`src/rtl/glitcher_pkg.sv`:
```
// Shared types for the glitcher datapath: sequencer states and config field widths.
package glitcher_pkg;
  localparam int DLY_W = 16;
  localparam int PW_W  = 8;
  localparam int NP_W  = 8;
  localparam int SP_W  = 16;

  typedef enum logic [1:0] {
    IDLE  = 2'd0,
    DELAY = 2'd1,
    PULSE = 2'd2,
    SPACE = 2'd3
  } state_t;
endpackage

```
`src/rtl/glitch_pulser.sv`:
```
// Pulse-train generator: after a start, wait delay cycles, then emit N pulses of width W separated by S low cycles.
// Latency: first pulse rises on the edge start+delay; outputs are registered, no backpressure (a start is taken only while ready_o=1).
module glitch_pulser
  import glitcher_pkg::*;
(
  input  logic              clk,
  input  logic              rst,
  input  logic              en,
  input  logic [DLY_W-1:0]  delay_i,
  input  logic [PW_W-1:0]   pulse_width_i,
  input  logic [NP_W-1:0]   num_pulses_i,
  input  logic [SP_W-1:0]   pulse_spacing_i,
  output logic              pulse_o,
  output logic              ready_o
);

  state_t            state;
  logic              en_q;
  logic [DLY_W-1:0]  phase_cnt;
  logic [NP_W-1:0]   pulse_cnt;
  logic [PW_W-1:0]   width_m1;
  logic [SP_W-1:0]   space_m1;
  logic [PW_W-1:0]   width_in_m1;
  logic [SP_W-1:0]   space_in_m1;
  logic              start;

  // Zero width/spacing behave as one cycle; store length-1 so the counter ends at zero.
  assign width_in_m1 = (pulse_width_i   == '0) ? '0 : pulse_width_i   - 1'b1;
  assign space_in_m1 = (pulse_spacing_i == '0) ? '0 : pulse_spacing_i - 1'b1;
  assign start       = en && !en_q && ready_o && (num_pulses_i != '0);

  always_ff @(posedge clk) begin
    // Tracking en through reset means a level held across reset is never seen as a rising edge.
    en_q <= en;
    if (rst) begin
      state     <= IDLE;
      pulse_o   <= 1'b0;
      ready_o   <= 1'b1;
      phase_cnt <= '0;
      pulse_cnt <= '0;
      width_m1  <= '0;
      space_m1  <= '0;
    end else begin
      case (state)
        IDLE: begin
          if (start) begin
            ready_o   <= 1'b0;
            width_m1  <= width_in_m1;
            space_m1  <= space_in_m1;
            pulse_cnt <= num_pulses_i;
            if (delay_i == '0) begin
              state     <= PULSE;
              pulse_o   <= 1'b1;
              phase_cnt <= {{(DLY_W-PW_W){1'b0}}, width_in_m1};
            end else begin
              state     <= DELAY;
              phase_cnt <= delay_i - 1'b1;
            end
          end
        end
        DELAY: begin
          if (phase_cnt == '0) begin
            state     <= PULSE;
            pulse_o   <= 1'b1;
            phase_cnt <= {{(DLY_W-PW_W){1'b0}}, width_m1};
          end else begin
            phase_cnt <= phase_cnt - 1'b1;
          end
        end
        PULSE: begin
          if (phase_cnt == '0) begin
            pulse_o <= 1'b0;
            if (pulse_cnt == NP_W'(1)) begin
              state     <= IDLE;
              ready_o   <= 1'b1;
              pulse_cnt <= '0;
            end else begin
              state     <= SPACE;
              pulse_cnt <= pulse_cnt - 1'b1;
              phase_cnt <= space_m1;
            end
          end else begin
            phase_cnt <= phase_cnt - 1'b1;
          end
        end
        SPACE: begin
          if (phase_cnt == '0) begin
            state     <= PULSE;
            pulse_o   <= 1'b1;
            phase_cnt <= {{(DLY_W-PW_W){1'b0}}, width_m1};
          end else begin
            phase_cnt <= phase_cnt - 1'b1;
          end
        end
        default: begin
          state   <= IDLE;
          pulse_o <= 1'b0;
          ready_o <= 1'b1;
        end
      endcase
    end
  end

endmodule

```
`config.mk`:
```
export PLATFORM = asap7
export DESIGN_NAME = glitch_pulser
export DESIGN_NICKNAME = d
export VERILOG_FILES = /design/src/rtl/glitcher_pkg.sv /design/src/rtl/glitch_pulser.sv
export SDC_FILE = /design/constraint.sdc
export NUM_CORES = 1
export LEC_CHECK = 0
export ABC_AREA = 1
export BUFFER_PORTS_ARGS = -buffer_cell BUFx2_ASAP7_75t_R
export CAP_MARGIN = 5
export CORE_AREA = 1 1 13.4 12.4
export CORNER = TC
export CTS_BUF_LIST = BUFx4_ASAP7_75t_R
export CTS_CLUSTER_SIZE = 28
export DETAILED_ROUTE_END_ITERATION = 7
export DIE_AREA = 0 0 14.4 13.4
export PLACE_DENSITY = 0.69
export SYNTH_ARGS = -nofsm -noshare
export SYNTH_HDL_FRONTEND = slang
export SYNTH_SLANG_ARGS = --single-unit
```
`constraint.sdc`:
```
# times in ps, capacitances in fF
create_clock -name clk -period 449 [get_ports clk]
set_input_delay 89.8 -clock clk [delete_from_list [all_inputs] [get_ports clk]]
set_output_delay 89.8 -clock clk [all_outputs]
set_load 1 [all_outputs]
```
## Word-level counts from Yosys, hierarchy flattened

Cells that the tools add are included.

- Bits in registers: 53
- Input bits: 51
- Output and inout port bits: 2
- Word-level logic and storage cells: 68

- $add $sub $neg: 5
- Eq/ne operators: 10
- Mux-type cells: 27
- Reduce and logical (&&, ||, !) cells: 18

Operators with widths:

| kind | number |
|---|---|
| two-way mux 16 bit | 6 |
| logical NOT 16 bit | 3 |
| case mux 16 bit (3 select lines) | 1 |
| subtractor 16 x 1 -> 16 bit (second input constant) | 3 |
| two-way mux 8 bit | 4 |
| case mux 8 bit (2 select lines) | 1 |
| subtractor 8 x 1 -> 8 bit (second input constant) | 2 |
| two-way mux 2 bit | 5 |
| equality test 8 x 1 -> 1 bit (second input constant) | 1 |
| logical NOT 8 bit | 1 |
| inequality test 2 bit (second input constant) | 4 |
| AND reduction 4 bit | 2 |
| nonzero test 8 bit | 1 |
| two-way mux 1 bit | 7 |
| case mux 2 bit (3 select lines) | 1 |
| AND reduction 3 bit | 2 |
| equality test 2 bit (second input constant) | 2 |
| AND reduction 2 bit | 2 |
| logical AND 1 bit | 3 |
| inequality test 3 bit (second input constant) | 1 |
| case mux 1 bit (3 select lines) | 1 |
| equality test 2 x 1 -> 1 bit (second input constant) | 1 |
| logical NOT 2 bit | 1 |
| inequality test 2 x 1 -> 1 bit (second input constant) | 1 |
| 4 further kinds | 4 |

## Logic depth before layout (Yosys ltp)

Gate-level depths: netlist of run 1.

- Word-level depth: 6
- Mapped depth: 10
- Depth with buffers taken out: 9

## Least setup slack after synthesis of run 1

No wires, ideal clock.

- Path kind: input-to-reg
- Start point: input port pulse_width_i[0]
- End point: register phase_cnt[4]
- Setup time: 21.0 ps
- Arrival: 291.8 ps
- Data required time: 428.0 ps
- Slack: 136.2 ps
- Stages: 8
- Path buffers: 0
- Path through: NOR2x1 > NAND2x1 > NOR2x1 > NAND2x1 > NAND2x1 > AO21x1 > AND2x2 > AOI21x1

- Word-level cells in the longest chain between the ends: 5
- Elaborated cells on any way between the ends: 6
- Those cells by class: add/sub: 1; mux: 4; reduce/logical: 1

Ends and longest elaborated chain:

| item | RTL line | source |
|---|---|---|
| start: declaration | glitch_pulser.sv:10 | `input logic [PW_W-1:0] pulse_width_i,` |
| subtractor 8 x 1 -> 8 bit or logical NOT 8 bit (tied branches) | glitch_pulser.sv:28 | `assign width_in_m1 = (pulse_width_i == '0) ? '0 : pulse_width_i - 1'b1;` |
| two-way mux 8 bit (*) | glitch_pulser.sv:28 |  |
| two-way mux 16 bit (*) | glitch_pulser.sv:51 | `if (delay_i == '0) begin` |
| two-way mux 16 bit (*) | glitch_pulser.sv:46 | `if (start) begin` |
| case mux 16 bit (3 select lines) (*) | glitch_pulser.sv:44 | `case (state)` |
| end signal: assignment | glitch_pulser.sv:54 | `phase_cnt <= {{(DLY_W-PW_W){1'b0}}, width_in_m1};` |
| end signal: assignment | glitch_pulser.sv:57 | `phase_cnt <= delay_i - 1'b1;` |
| end signal: assignment | glitch_pulser.sv:65 | `phase_cnt <= {{(DLY_W-PW_W){1'b0}}, width_m1};` |
| end: declaration | glitch_pulser.sv:19 | `logic [DLY_W-1:0] phase_cnt;` |

Mark *: on every way between the ends. The rest lies on a longest branch, timed or not. The select of a mux whose other input is x is not followed.
A chain may end at the register's enable or synchronous reset.

## Worst setup path after layout of run 1

- Start point: register phase_cnt[0]
- End point: register phase_cnt[12]

- Word-level cells in the longest chain between the ends: 3
- Elaborated cells on any way between the ends: 7
- Those cells by class: add/sub: 1; eq/ne: 1; mux: 3; reduce/logical: 2

Ends and longest elaborated chain:

| item | RTL line | source |
|---|---|---|
| subtractor 16 x 1 -> 16 bit or logical NOT 16 bit (tied branches) | n/a |  |
| two-way mux 16 bit (tied with other cells) | glitch_pulser.sv:71 | `if (phase_cnt == '0) begin` |
| case mux 16 bit (3 select lines) or AND reduction 2 bit (tied branches) | n/a |  |

Several ways; a longest one is shown, not always the timed one.

==> results.tsv, run 1 <==
stage	metric	value	unit
run_status	status	finished, final reports clean	
power	power_density	12200	nW/um2
clock_tree	clkLatencyLatePin	62	ps
floorplanning	die_y	13.4	um
floorplanning	coreArea	137	um2
sta	setup_tns	0	ps
sta	layout_worst_path_cycle_share	0.865	
clock_tree	root_buffer	BUFx4	
min_path	min_path_type	in2reg	
critical_path	cp-end-kind	register	
final_layout	nFillCells	728	
critical_path	startpoint_type	register	
clock_tree	ctsHoldBuffers	0	
sta	setup_viol	0	
final_layout	fin_area	72.9	um2
sta	timing.fmax	2.58	GHz
critical_path	reg2reg_depth	8	
power	leakage	0.0548	uW
sta	skew	4.76	ps
critical_path	max_stage_delay	76	ps
yosys	synth_cell_types	30	
yosys	syn_area	66.6	um2
critical_path	cp_data_arrival_time	448	ps
clock_tree	cts_tree	done	
yosys	yosysSeqAreaShare	0.232	
route	drc	0	
place	port_buffers	52	
yosys	synth_top_area_share	0.232	
floorplanning	io_pins	53	
place	dp_hpwl	1030	um
yosys	synth_top_area_cell	DFFHQNx1	
yosys	synth_cells	579	
clock_tree	clk_path_buf_depth	2	
clock_tree	cts_sinks	53	
route	drt-pass1-iter-count	2	
critical_path	crit_slowest_cell	DFFHQNx1	
yosys	async_flop_share	0	
route	antenna_left	0	
clock_tree	cts_setup_buffers	0	
sta	grt_setup_unrepaired	false	
yosys	synth.cells.most_frequent	90 x AOI21x1, 85 x NAND2x1, 69 x NOR2x1	
route	first_iter_violations	94	
critical_path	path_common_cell	NAND2x2	
yosys	syn_area_per_cell	0.115	um2
min_path	min_to	en_q	
sta	period_needed	388	ps
critical_path	critPathMaxFanout	16	
place	place_ws	67.5	ps
route	via_per_inst	6.61	
global_route	grt_pass1_wl	2110	um
sta	slew_viol_final	0	
yosys	synth_most_common_cell	AOI21x1	
yosys	ys_ff_latch	53	
final_layout	fin_nets	677	
floorplanning	die_x	14.4	um
global_route	grt_overflow_total	0	
power	ir_drop	0.00340	V
place	place.gp.congestion	0.560	
route	vias	4689	
power	total_power	890	uW
final_layout	drive_above_1_share	0.242	
floorplanning	die_area	193	um2
run	cap_violations	0	
clock_tree	path_clk_slew	33	ps
critical_path	r2r_end	phase_cnt[12]	
route	wire_per_inst	1.79	um
sta	fin_ws	60.8	ps
clock_tree	cts_buffers	5	
global_route	grt_use_total	0.0832	
sta	worst_pin_slew	141	ps
min_path	min_from	en	
clock_tree	cts_resized	0	
global_route	grt_max_degree	24	
critical_path	crit_chain	NAND2x2 -> NOR2x2 -> NAND2x2 -> NOR2x2 -> NAND2x2 -> OAI21x1 -> AOI21x1 -> AOI21x1	
critical_path	crit_required	509	ps
route	routed_wl	1270	um
sta	final_hold_viol_count	0	
global_route	grt_pass1_vias	4464	
final_layout	final_core_util	0.532	
critical_path	r2r_start	phase_cnt[0]	
floorplanning	initial_core_util	0.487	
floorplanning	std_cell_rows	41	
place	placed_cell_area	71.8	um2
critical_path	rrSetupSlack	61	ps
yosys	netlist_top_cells_area	DFFHQNx1 23%, AOI21x1 16%, NAND2x1 11%	
critical_path	crit_type	reg2reg	
final_layout	syn_to_final_growth	9.34	%
clock_tree	cts.htree.levels	2	
yosys	synth_flop_cell	DFFHQNx1	
min_path	hold_depth	1	
final_layout	antennaDiodeCount	0	
sta	slew_headroom	0.560	
yosys	syn_nets	630	
yosys	yosysWarnings	1	
-- per-layer routing --
layer	GRT usage	vias up	wire length (um)
M7	0	-	0
M6	0	0	0
M5	0.0217	0	34
M4	0.0151	27	102
M3	0.150	193	564
M2	0.220	2491	568
M1	-	1978	-
-- worst max-delay path, delay by kind of cell (launching register included) --
| kind | cells | cell delay, ps |
|---|---|---|
| flip-flops | 1 | 76 |
| AO/OA/AOI/OAI | 3 | 91 |
| AND/OR/NAND/NOR | 5 | 209 |
-- power breakdown --
| group | total, uW | switching, uW | internal [uW] |
|---|---|---|---|
| clock | 76.7 | 52.0 | 24.7 |
| combinational | 560 | 354 | 205 |
| sequential | 254 | 44.3 | 209 |
-- flip-flops by register name, summed over array words and instances (netlist names) --
register and cells:
phase_cnt 16, width_m1 8, pulse_o 1, en_q 1
space_m1 16, pulse_cnt 8, ready_o 1, state 2
-- per-stage QoR --
step           cells  hold WS [ps]
6_report         709          26.8
5_1_grt          709          24.6
4_1_cts          709          25.7
3_5_place_dp     701          53.1
3_3_place_gp     701          52.6
2_1_floorplan    579          51.0
-- logic make-up after synthesis --
group           count (synthesis)  synth area share
compound gates                188             0.314
simple gates                  229             0.330
flops                          53             0.232
xor+xnor                       23            0.0554
buf+inv                        86            0.0687
-- placed cells by master, fill, tap and decap left out, types with 3 or more instances in the layout --
cell	instances
BUFx3	7
XOR2x2	10
OA21x2	18
OR2x2	4
NAND2x1	85
OR3x1	13
INVx1	64
NAND2x2	11
NOR3x1	5
BUFx2	52
BUFx4	5
AOI21x1	90
NOR2x1	69
OAI22x1	3
AND4x1	4
OR4x1	3
AND3x1	7
OAI21x1	46
AND2x2	17
DFFHQNx1	53
NOR2x2	7
AO21x1	29
XNOR2x2	13
-- worst max path at each step --
stage | start | endpoint | slack [ps] | cells past startpoint
2_1_floorplan | pulse_width_i[0] | phase_cnt[4] | 136 | 8
3_3_place_gp | phase_cnt[0] | phase_cnt[11] | 75 | 8
3_5_place_dp | phase_cnt[0] | phase_cnt[11] | 68 | 8
4_1_cts | phase_cnt[0] | phase_cnt[11] | 63 | 8
5_1_grt | phase_cnt[0] | phase_cnt[11] | 39 | 8
6_report | phase_cnt[0] | phase_cnt[12] | 61 | 8
-- cell type report --
type,instances,area (um2),share of cell area
sequential,53,15.5,0.212
clock inverter,3,0.510,0.00700
inverter,67,2.99,0.0410
multi-input combinational,440,46.6,0.640
timing repair buffer,59,4.40,0.0604
clock buffer,5,0.510,0.00700
tap,82,2.39,0.0328
Power figures use the tool's default switching activity.
==> inputs of run 2 (changes only) <==
==> config.mk (replaced) <==
export PLATFORM = asap7
export DESIGN_NAME = glitch_pulser
export DESIGN_NICKNAME = d
export VERILOG_FILES = /design/src/rtl/glitcher_pkg.sv /design/src/rtl/glitch_pulser.sv
export SDC_FILE = /design/constraint.sdc
export NUM_CORES = 1
export LEC_CHECK = 0
export BUFFER_PORTS_ARGS = -buffer_cell BUFx2_ASAP7_75t_R
export CAP_MARGIN = 5
export CORE_AREA = 1 1 12.2 11.3
export CORNER = TC
export CTS_BUF_LIST = BUFx4_ASAP7_75t_R
export CTS_CLUSTER_SIZE = 28
export DETAILED_ROUTE_END_ITERATION = 7
export DIE_AREA = 0 0 13.2 12.3
export PLACE_DENSITY = 0.7
export SYNTH_ARGS = -nofsm -noshare
export SYNTH_HDL_FRONTEND = slang
export SYNTH_SLANG_ARGS = --single-unit
==> run 2 against run 1 <==
- count of clock-buffer cells in the layout is the same
- synthesized area shrank 19%
- sequential power grew 4%
- sequential share of layout area grew 4.7 points
- wire length shrank 10%
- highest routed layer unchanged
- critical path type unchanged
- first-iteration DRC count shrank 1.1%
- worst setup slack gained 9.3 ps
- final area shrank 18%
- global-route usage grew 0.29 points
- largest cell class unchanged
- register-to-register slack gained 9 ps
- hold slack gained 2.4 ps
==> results.tsv, run 2 <==
stage	metric	value	unit	change
final_layout	final_common_cell	DFFHQNx1		was AOI21x1
final_layout	fin_nets	519		was 677
power	ir_drop	0.00594	V	was 0.00340 V
sta	worst_hold_slack	29.2	ps	was 26.8 ps
clock_tree	cts_setup_buffers	0		unchanged
place	placed_cell_area	58.6	um2	was 71.8 um2
yosys	synth-adder-area-share	0		unchanged
yosys	yosys.area_share.xor_xnor	0.0803		was 0.0554
yosys	syn_area	53.9	um2	was 66.6 um2
route	routed_wl	1140	um	was 1270 um
clock_tree	cts_buffers	5		unchanged
clock_tree	cts.htree.levels	2		unchanged
yosys	synth_most_common_cell	DFFHQNx1		was AOI21x1
power	power_density	12600	nW/um2	was 12200 nW/um2
floorplanning	coreArea	111	um2	was 137 um2
floorplanning	std_cell_rows	37		was 41
yosys	ys_ff_latch	53		unchanged
sta	setup_viol	0		unchanged
route	m4WireLength	105	um	was 102 um
final_layout	syn_to_final_growth	10.7	%	was 9.34%
floorplanning	die_area	162	um2	was 193 um2
route	routed.top_layer	M5		unchanged
route	via_per_inst	7.76		was 6.61
yosys	syn_nets	477		was 630
sta	setup_tns	0	ps	unchanged
yosys	synth-simple-area-share	0.266		was 0.330
critical_path	critPathMaxFanout	15		was 16
route	vias	4216		was 4689
sta	grt_setup_unrepaired	false		unchanged
clock_tree	ctsHoldBuffers	0		unchanged
yosys	synth.cells.most_frequent	53 x DFFHQNx1, 31 x INVx1, 28 x NAND2x1		was 90 x AOI21x1, 85 x NAND2x1, 69 x NOR2x1
sta	slew_headroom	0.516		was 0.560
route	m2Wirelength	437	um	was 568 um
final_layout	fin_area	59.7	um2	was 72.9 um2
critical_path	rrSetupSlack	70	ps	was 61 ps
yosys	yosysSeqAreaShare	0.287		was 0.232
sta	fin_ws	70.1	ps	was 60.8 ps
run_status	status	finished, final reports clean		unchanged
power	p_sw	301	uW	was 451 uW
place	dp_hpwl	880	um	was 1030 um
yosys	synth_comb_area_leader	compound AO/OA/AOI/OAI gates		was simple AND/OR/NAND/NOR gates
place	place_ws	44.7	ps	was 67.5 ps
critical_path	cp-end-kind	register		unchanged
sta	layout_worst_path_cycle_share	0.844		was 0.865
sta	final_hold_viol_count	0		unchanged
power	p_clk_frac	0.100		was 0.086
yosys	synth_cell_types	32		was 30
final_layout	reg_top3	phase_cnt (16), space_m1 (16)		unchanged
min_path	min_path_type	in2reg		unchanged
global_route	grt_use_total	0.0861		was 0.0832
global_route	grt_pass1_vias	3950		was 4464
yosys	synth_cells	426		was 579
clock_tree	cts_tree	done		unchanged
floorplanning	initial_core_util	0.485		was 0.487
yosys	synth_compound_gate_area_share	0.309		was 0.314
floorplanning	die_y	12.3	um	was 13.4 um
clock_tree	cts_sinks	53		unchanged
power	p_sw_frac	0.400		was 0.507
place	place.gp.congestion	0.591		was 0.560
yosys	yosysWarnings	1		unchanged
yosys	syn_area_per_cell	0.127	um2	was 0.115 um2
final_layout	final_cell_mix	53 x DFFHQNx1, 52 x BUFx2, 31 x INVx1		was 90 x AOI21x1, 85 x NAND2x1, 69 x NOR2x1
yosys	netlist_top_cells_area	DFFHQNx1 29%, XOR2x2 5.1%, OA211x2 4.8%		was DFFHQNx1 23%, AOI21x1 16%, NAND2x1 11%
sta	timing.fmax	2.64	GHz	was 2.58 GHz
sta	slew_viol_final	0		unchanged
place	port_buffers	52		unchanged
sta	skew	5.32	ps	was 4.76 ps
floorplanning	die_x	13.2	um	was 14.4 um
power	leakage	0.0466	uW	was 0.0548 uW
critical_path	startpoint_type	register		unchanged
floorplanning	io_pins	53		unchanged
route	drc	0		unchanged
clock_tree	clkLatencyLatePin	62	ps	about the same
global_route	grt_overflow_total	0		unchanged
power	seqPwrFrac	0.349		was 0.285
yosys	synth_top_area_share	0.287		was 0.232
critical_path	crit_type	reg2reg		unchanged
yosys	synth_top_area_cell	DFFHQNx1		unchanged
power	internal_power	453	uW	was 439 uW
yosys	async_flop_share	0		unchanged
run	cap_violations	0		unchanged
route	dr_wl_m3	553	um	was 564 um
yosys	synth_flop_cell	DFFHQNx1		unchanged
clock_tree	path_clk_slew	34	ps	was 33 ps
final_layout	final_core_util	0.537		was 0.532
sta	worst_pin_slew	155	ps	was 141 ps
route	first_iter_violations	93		was 94
route	antenna_left	0		unchanged
critical_path	crit_required	495	ps	was 509 ps
global_route	grt_max_degree	25		was 24
clock_tree	clk_path_buf_depth	2		unchanged
power	pwr-share-comb	0.550		was 0.629
critical_path	cp_data_arrival_time	425	ps	was 448 ps
final_layout	antennaDiodeCount	0		unchanged
route	wire_per_inst	2.10	um	was 1.79 um
route	drt-pass1-iter-count	4		was 2
clock_tree	root_buffer	BUFx4		unchanged
final_layout	drive_above_1_share	0.354		was 0.242
sta	period_needed	379	ps	was 388 ps
clock_tree	cts_resized	0		unchanged
global_route	grt_pass1_wl	1830	um	was 2110 um
run 2: cell count changes after synthesis, moves of 22 or more:
cell / change
INVx1: -33
AOI21x1: -76
NOR2x1: -54
OAI21x1: -32
OA211x2: +22
NAND2x1: -57
run 2: worst paths after layout:
kind                                    from            end  depth (start not counted)
worst max-delay path            phase_cnt[0]  phase_cnt[11]                          6
worst min-delay path                      en           en_q                          1
worst min register to register   space_m1[8]    space_m1[8]                          1
worst max register to register  phase_cnt[0]  phase_cnt[11]                          6
run 2: through the flow:
step | power (uW) | cells
after floorplan | 632 | 426
after global placement | 677 | 535
after detailed placement | 680 | 535
after CTS | 751 | 543
after global routing | 779 | 543
final | 754 | 543
run 2: logic make-up (layout without fill, tap and decap cells):
kind of cell              count (synthesis)  after routing
DFF                                      53             53
xor gates and xnor gates                 27             27
AOI/OAI and AO/OA                       137            137
buffers and inverters                    54             97
and+or+nand+nor                         155            155
run 2: area by class of cell:
class | count | area [um2]
Fill cell | 597 | 51.5
Multi-Input combinational cell | 319 | 35.4
Sequential cell | 53 | 15.5
Timing Repair Buffer | 58 | 4.32
Tap cell | 74 | 2.16
Inverter | 31 | 1.36
Clock inverter | 3 | 0.525
Clock buffer | 5 | 0.510
run 2: power groups by stage:
stage	Clock (uW)	Sequential, uW	Combinational (uW)
2_1_floorplan	0	256	376
3_3_place_gp	0	270	408
3_5_place_dp	0	270	411
4_1_cts	75.8	263	413
5_1_grt	80.0	267	432
6_report	75.6	264	415
run 2: critical path: stages (launching register included):
cell,delay [ps]
DFFHQNx1,78
AND4x1,65
AND4x1,58
AND2x2,37
AOI21x1,42
OA211x2,63
AOI221x1,16
run 2: metal layers:
layer,vias up,GRT usage
M6,0,0
M1,1650,-
M7,-,0
M3,248,0.172
M5,0,0.0263
M4,48,0.0245
M2,2270,0.197
==> inputs of run 3 (changes only) <==
==> constraint.sdc (replaced) <==
# times in ps, capacitances in fF
create_clock -name clk -period 360 [get_ports clk]
set_input_delay 72 -clock clk [delete_from_list [all_inputs] [get_ports clk]]
set_output_delay 72 -clock clk [all_outputs]
set_load 1 [all_outputs]
==> run 3 against run 2 <==
- first-iteration DRC count fell by 17%
- count of clock-buffer cells in the layout unchanged
- fmax up 11%
- sequential share of layout area fell by 1.3 points
- critical path type unchanged
- largest power group unchanged
==> results.tsv, run 3 (synthesized netlist as in run 2, its figures left out) <==
stage	metric	value	unit	change
run_status	status	finished, final reports clean		unchanged
clock_tree	ctsHoldBuffers	0		unchanged
sta	fin_ws	18.1	ps	was 70.1 ps
min_path	min_path_type	in2reg		unchanged
sta	slew_headroom	0.517		was 0.516
power	seqPwrFrac	0.303		was 0.349
sta	setup_tns	0	ps	unchanged
critical_path	max_stage_delay	71	ps	was 78 ps
critical_path	crit_type	reg2reg		unchanged
critical_path	reg2reg_depth	8		was 6
route	m2Wirelength	465	um	was 437 um
power	leakage	0.0521	uW	was 0.0466 uW
clock_tree	cts_buffers	5		unchanged
route	wire_per_inst	2.00	um	was 2.10 um
floorplanning	die_area	162	um2	unchanged
place	place_ws	-1.59	ps	was 44.7 ps
floorplanning	initial_core_util	0.485		unchanged
power	p_sw	387	uW	was 301 uW
final_layout	final_cell_mix	53 x DFFHQNx1, 52 x BUFx2, 39 x BUFx3		was 53 x DFFHQNx1, 52 x BUFx2, 31 x INVx1
final_layout	syn_to_final_growth	16.4	%	was 10.7%
sta	grt_setup_unrepaired	false		unchanged
clock_tree	cts_tree	done		unchanged
route	routed_wl	1160	um	was 1140 um
floorplanning	die_x	13.2	um	unchanged
place	placed_cell_area	62.0	um2	was 58.6 um2
sta	timing.fmax	2.92	GHz	was 2.64 GHz
clock_tree	path_clk_slew	34	ps	about the same
power	ir_drop	0.00809	V	was 0.00594 V
place	dp_hpwl	926	um	was 880 um
clock_tree	cts_resized	0		unchanged
final_layout	fin_area	62.7	um2	was 59.7 um2
clock_tree	cts_setup_buffers	0		unchanged
route	m4WireLength	90	um	was 105 um
clock_tree	root_buffer	BUFx4		unchanged
power	internal_power	611	uW	was 453 uW
final_layout	reg_top3	phase_cnt (16), space_m1 (16)		unchanged
critical_path	crit_end	pulse_cnt[3]		was phase_cnt[11]
critical_path	cp_data_arrival_time	387	ps	was 425 ps
critical_path	startpoint_type	register		unchanged
critical_path	critical_path_buf_inv_count	2		was 0
run	cap_violations	0		unchanged
critical_path	crit_start	phase_cnt[7]		was phase_cnt[0]
final_layout	drive_above_1_share	0.400		was 0.354
route	vias	4334		was 4216
clock_tree	clkLatencyLatePin	62	ps	about the same
sta	period_needed	342	ps	was 379 ps
global_route	grt_use_total	0.0888		was 0.0861
clock_tree	clk_path_buf_depth	2		unchanged
critical_path	rrSetupSlack	18	ps	was 70 ps
sta	slew_viol_final	0		unchanged
sta	setup_viol	0		unchanged
floorplanning	coreArea	111	um2	unchanged
clock_tree	cts.htree.levels	2		unchanged
place	place.gp.congestion	0.572		was 0.591
critical_path	cp_top_family	simple AND/OR/NAND/NOR gates		unchanged
route	drc	0		unchanged
power	p_clk_frac	0.091		was 0.100
sta	worst_pin_slew	155	ps	about the same
global_route	grt_pass1_vias	4237		was 3950
sta	final_hold_viol_count	0		unchanged
critical_path	crit_cells	8		was 6
power	pwr-share-comb	0.606		was 0.550
floorplanning	io_pins	53		unchanged
floorplanning	die_y	12.3	um	unchanged
route	dr_wl_m3	562	um	was 553 um
global_route	grt_pass1_wl	1910	um	was 1830 um
critical_path	r2r_start	phase_cnt[7]		was phase_cnt[0]
final_layout	final_common_cell	DFFHQNx1		unchanged
final_layout	antennaDiodeCount	0		unchanged
route	antenna_left	0		unchanged
place	port_buffers	52		unchanged
power	p_sw_frac	0.388		was 0.400
sta	worst_hold_slack	12.3	ps	was 29.2 ps
critical_path	cp-end-kind	register		unchanged
final_layout	fin_nets	555		was 519
global_route	grt_max_degree	25		unchanged
clock_tree	cts_sinks	53		unchanged
critical_path	crit_chain	AND4x1 -> AND4x1 -> BUFx3 -> NAND2x1 -> NAND2x1 -> BUFx3 -> OA211x2 -> AOI211x1		was AND4x1 -> AND4x1 -> AND2x2 -> AOI21x1 -> OA211x2 -> AOI221x1
critical_path	crit_slowest_cell	DFFHQNx1		unchanged
route	drt-pass1-iter-count	4		unchanged
route	via_per_inst	7.49		was 7.76
critical_path	crit_required	405	ps	was 495 ps
power	power_density	15900	nW/um2	was 12600 nW/um2
global_route	grt_overflow_total	0		unchanged
sta	layout_worst_path_cycle_share	0.950		was 0.844
floorplanning	std_cell_rows	37		unchanged
critical_path	critPathMaxFanout	9		was 15
sta	skew	5.32	ps	about the same
critical_path	r2r_end	pulse_cnt[3]		was phase_cnt[11]
route	first_iter_violations	77		was 93
## run 3: cell count changes in the layout (fill, tap and decap cells not counted)
cell and change:
CKINVDCx6p67 -1, BUFx3 +33, INVx4 +1, INVx3 -1, INVx5 -1, INVx6 +1
INVx2 +1, BUFx6f +3
## run 3: layer usage
layer | vias to the layer above | share of wire | track usage
M5 | 0 | 0.035 | 0.0245
M6 | 0 | 0 | 0
M2 | 2341 | 0.40 | 0.203
M4 | 42 | 0.078 | 0.0225
M3 | 229 | 0.48 | 0.181
M1 | 1722 | - | -
M7 | - | 0 | 0
## run 3: worst min-delay path by stage
stage | from | endpoint | cells after the start
2_1_floorplan | space_m1[11] | space_m1[11] | 1
3_3_place_gp | space_m1[2] | space_m1[2] | 1
3_5_place_dp | space_m1[2] | space_m1[2] | 1
4_1_cts | en | en_q | 1
5_1_grt | en | en_q | 1
6_report | en | en_q | 1
## run 3: power groups by stage
stage	sequential (uW)	clock, uW	combinational, uW
3_3_place_gp	311	0	595
2_1_floorplan	319	0	469
6_report	302	90.6	605
3_5_place_dp	311	0	598
5_1_grt	306	95.6	626
4_1_cts	303	90.7	601
## run 3: layout make-up
| class | count | area (um2) |
|---|---|---|
| Inverter | 31 | 1.36 |
| Tap cell | 74 | 2.16 |
| Clock inverter | 3 | 0.262 |
| Clock buffer | 5 | 0.510 |
| Sequential cell | 53 | 15.5 |
| Fill cell | 618 | 48.4 |
| Timing Repair Buffer | 94 | 7.64 |
| Multi-Input combinational cell | 319 | 35.4 |
## run 3: worst register-to-register path, stage delays in order, from the launching register on
cell and delay [ps]:
DFFHQNx1 71, AND4x1 37, AND4x1 27, BUFx3 22, NAND2x1 42, NAND2x1 36
BUFx3 34, OA211x2 40, AOI211x1 16
## run 3: stage by stage
| step | power [uW] | util | cells |
|---|---|---|---|
| finish | 998 | 0.565 | 579 |
| global route | 1030 | 0.565 | 579 |
| CTS | 994 | 0.565 | 579 |
| detailed placement | 909 | 0.558 | 571 |
| global placement | 905 | 0.558 | 571 |
| floorplan | 789 | - | 426 |
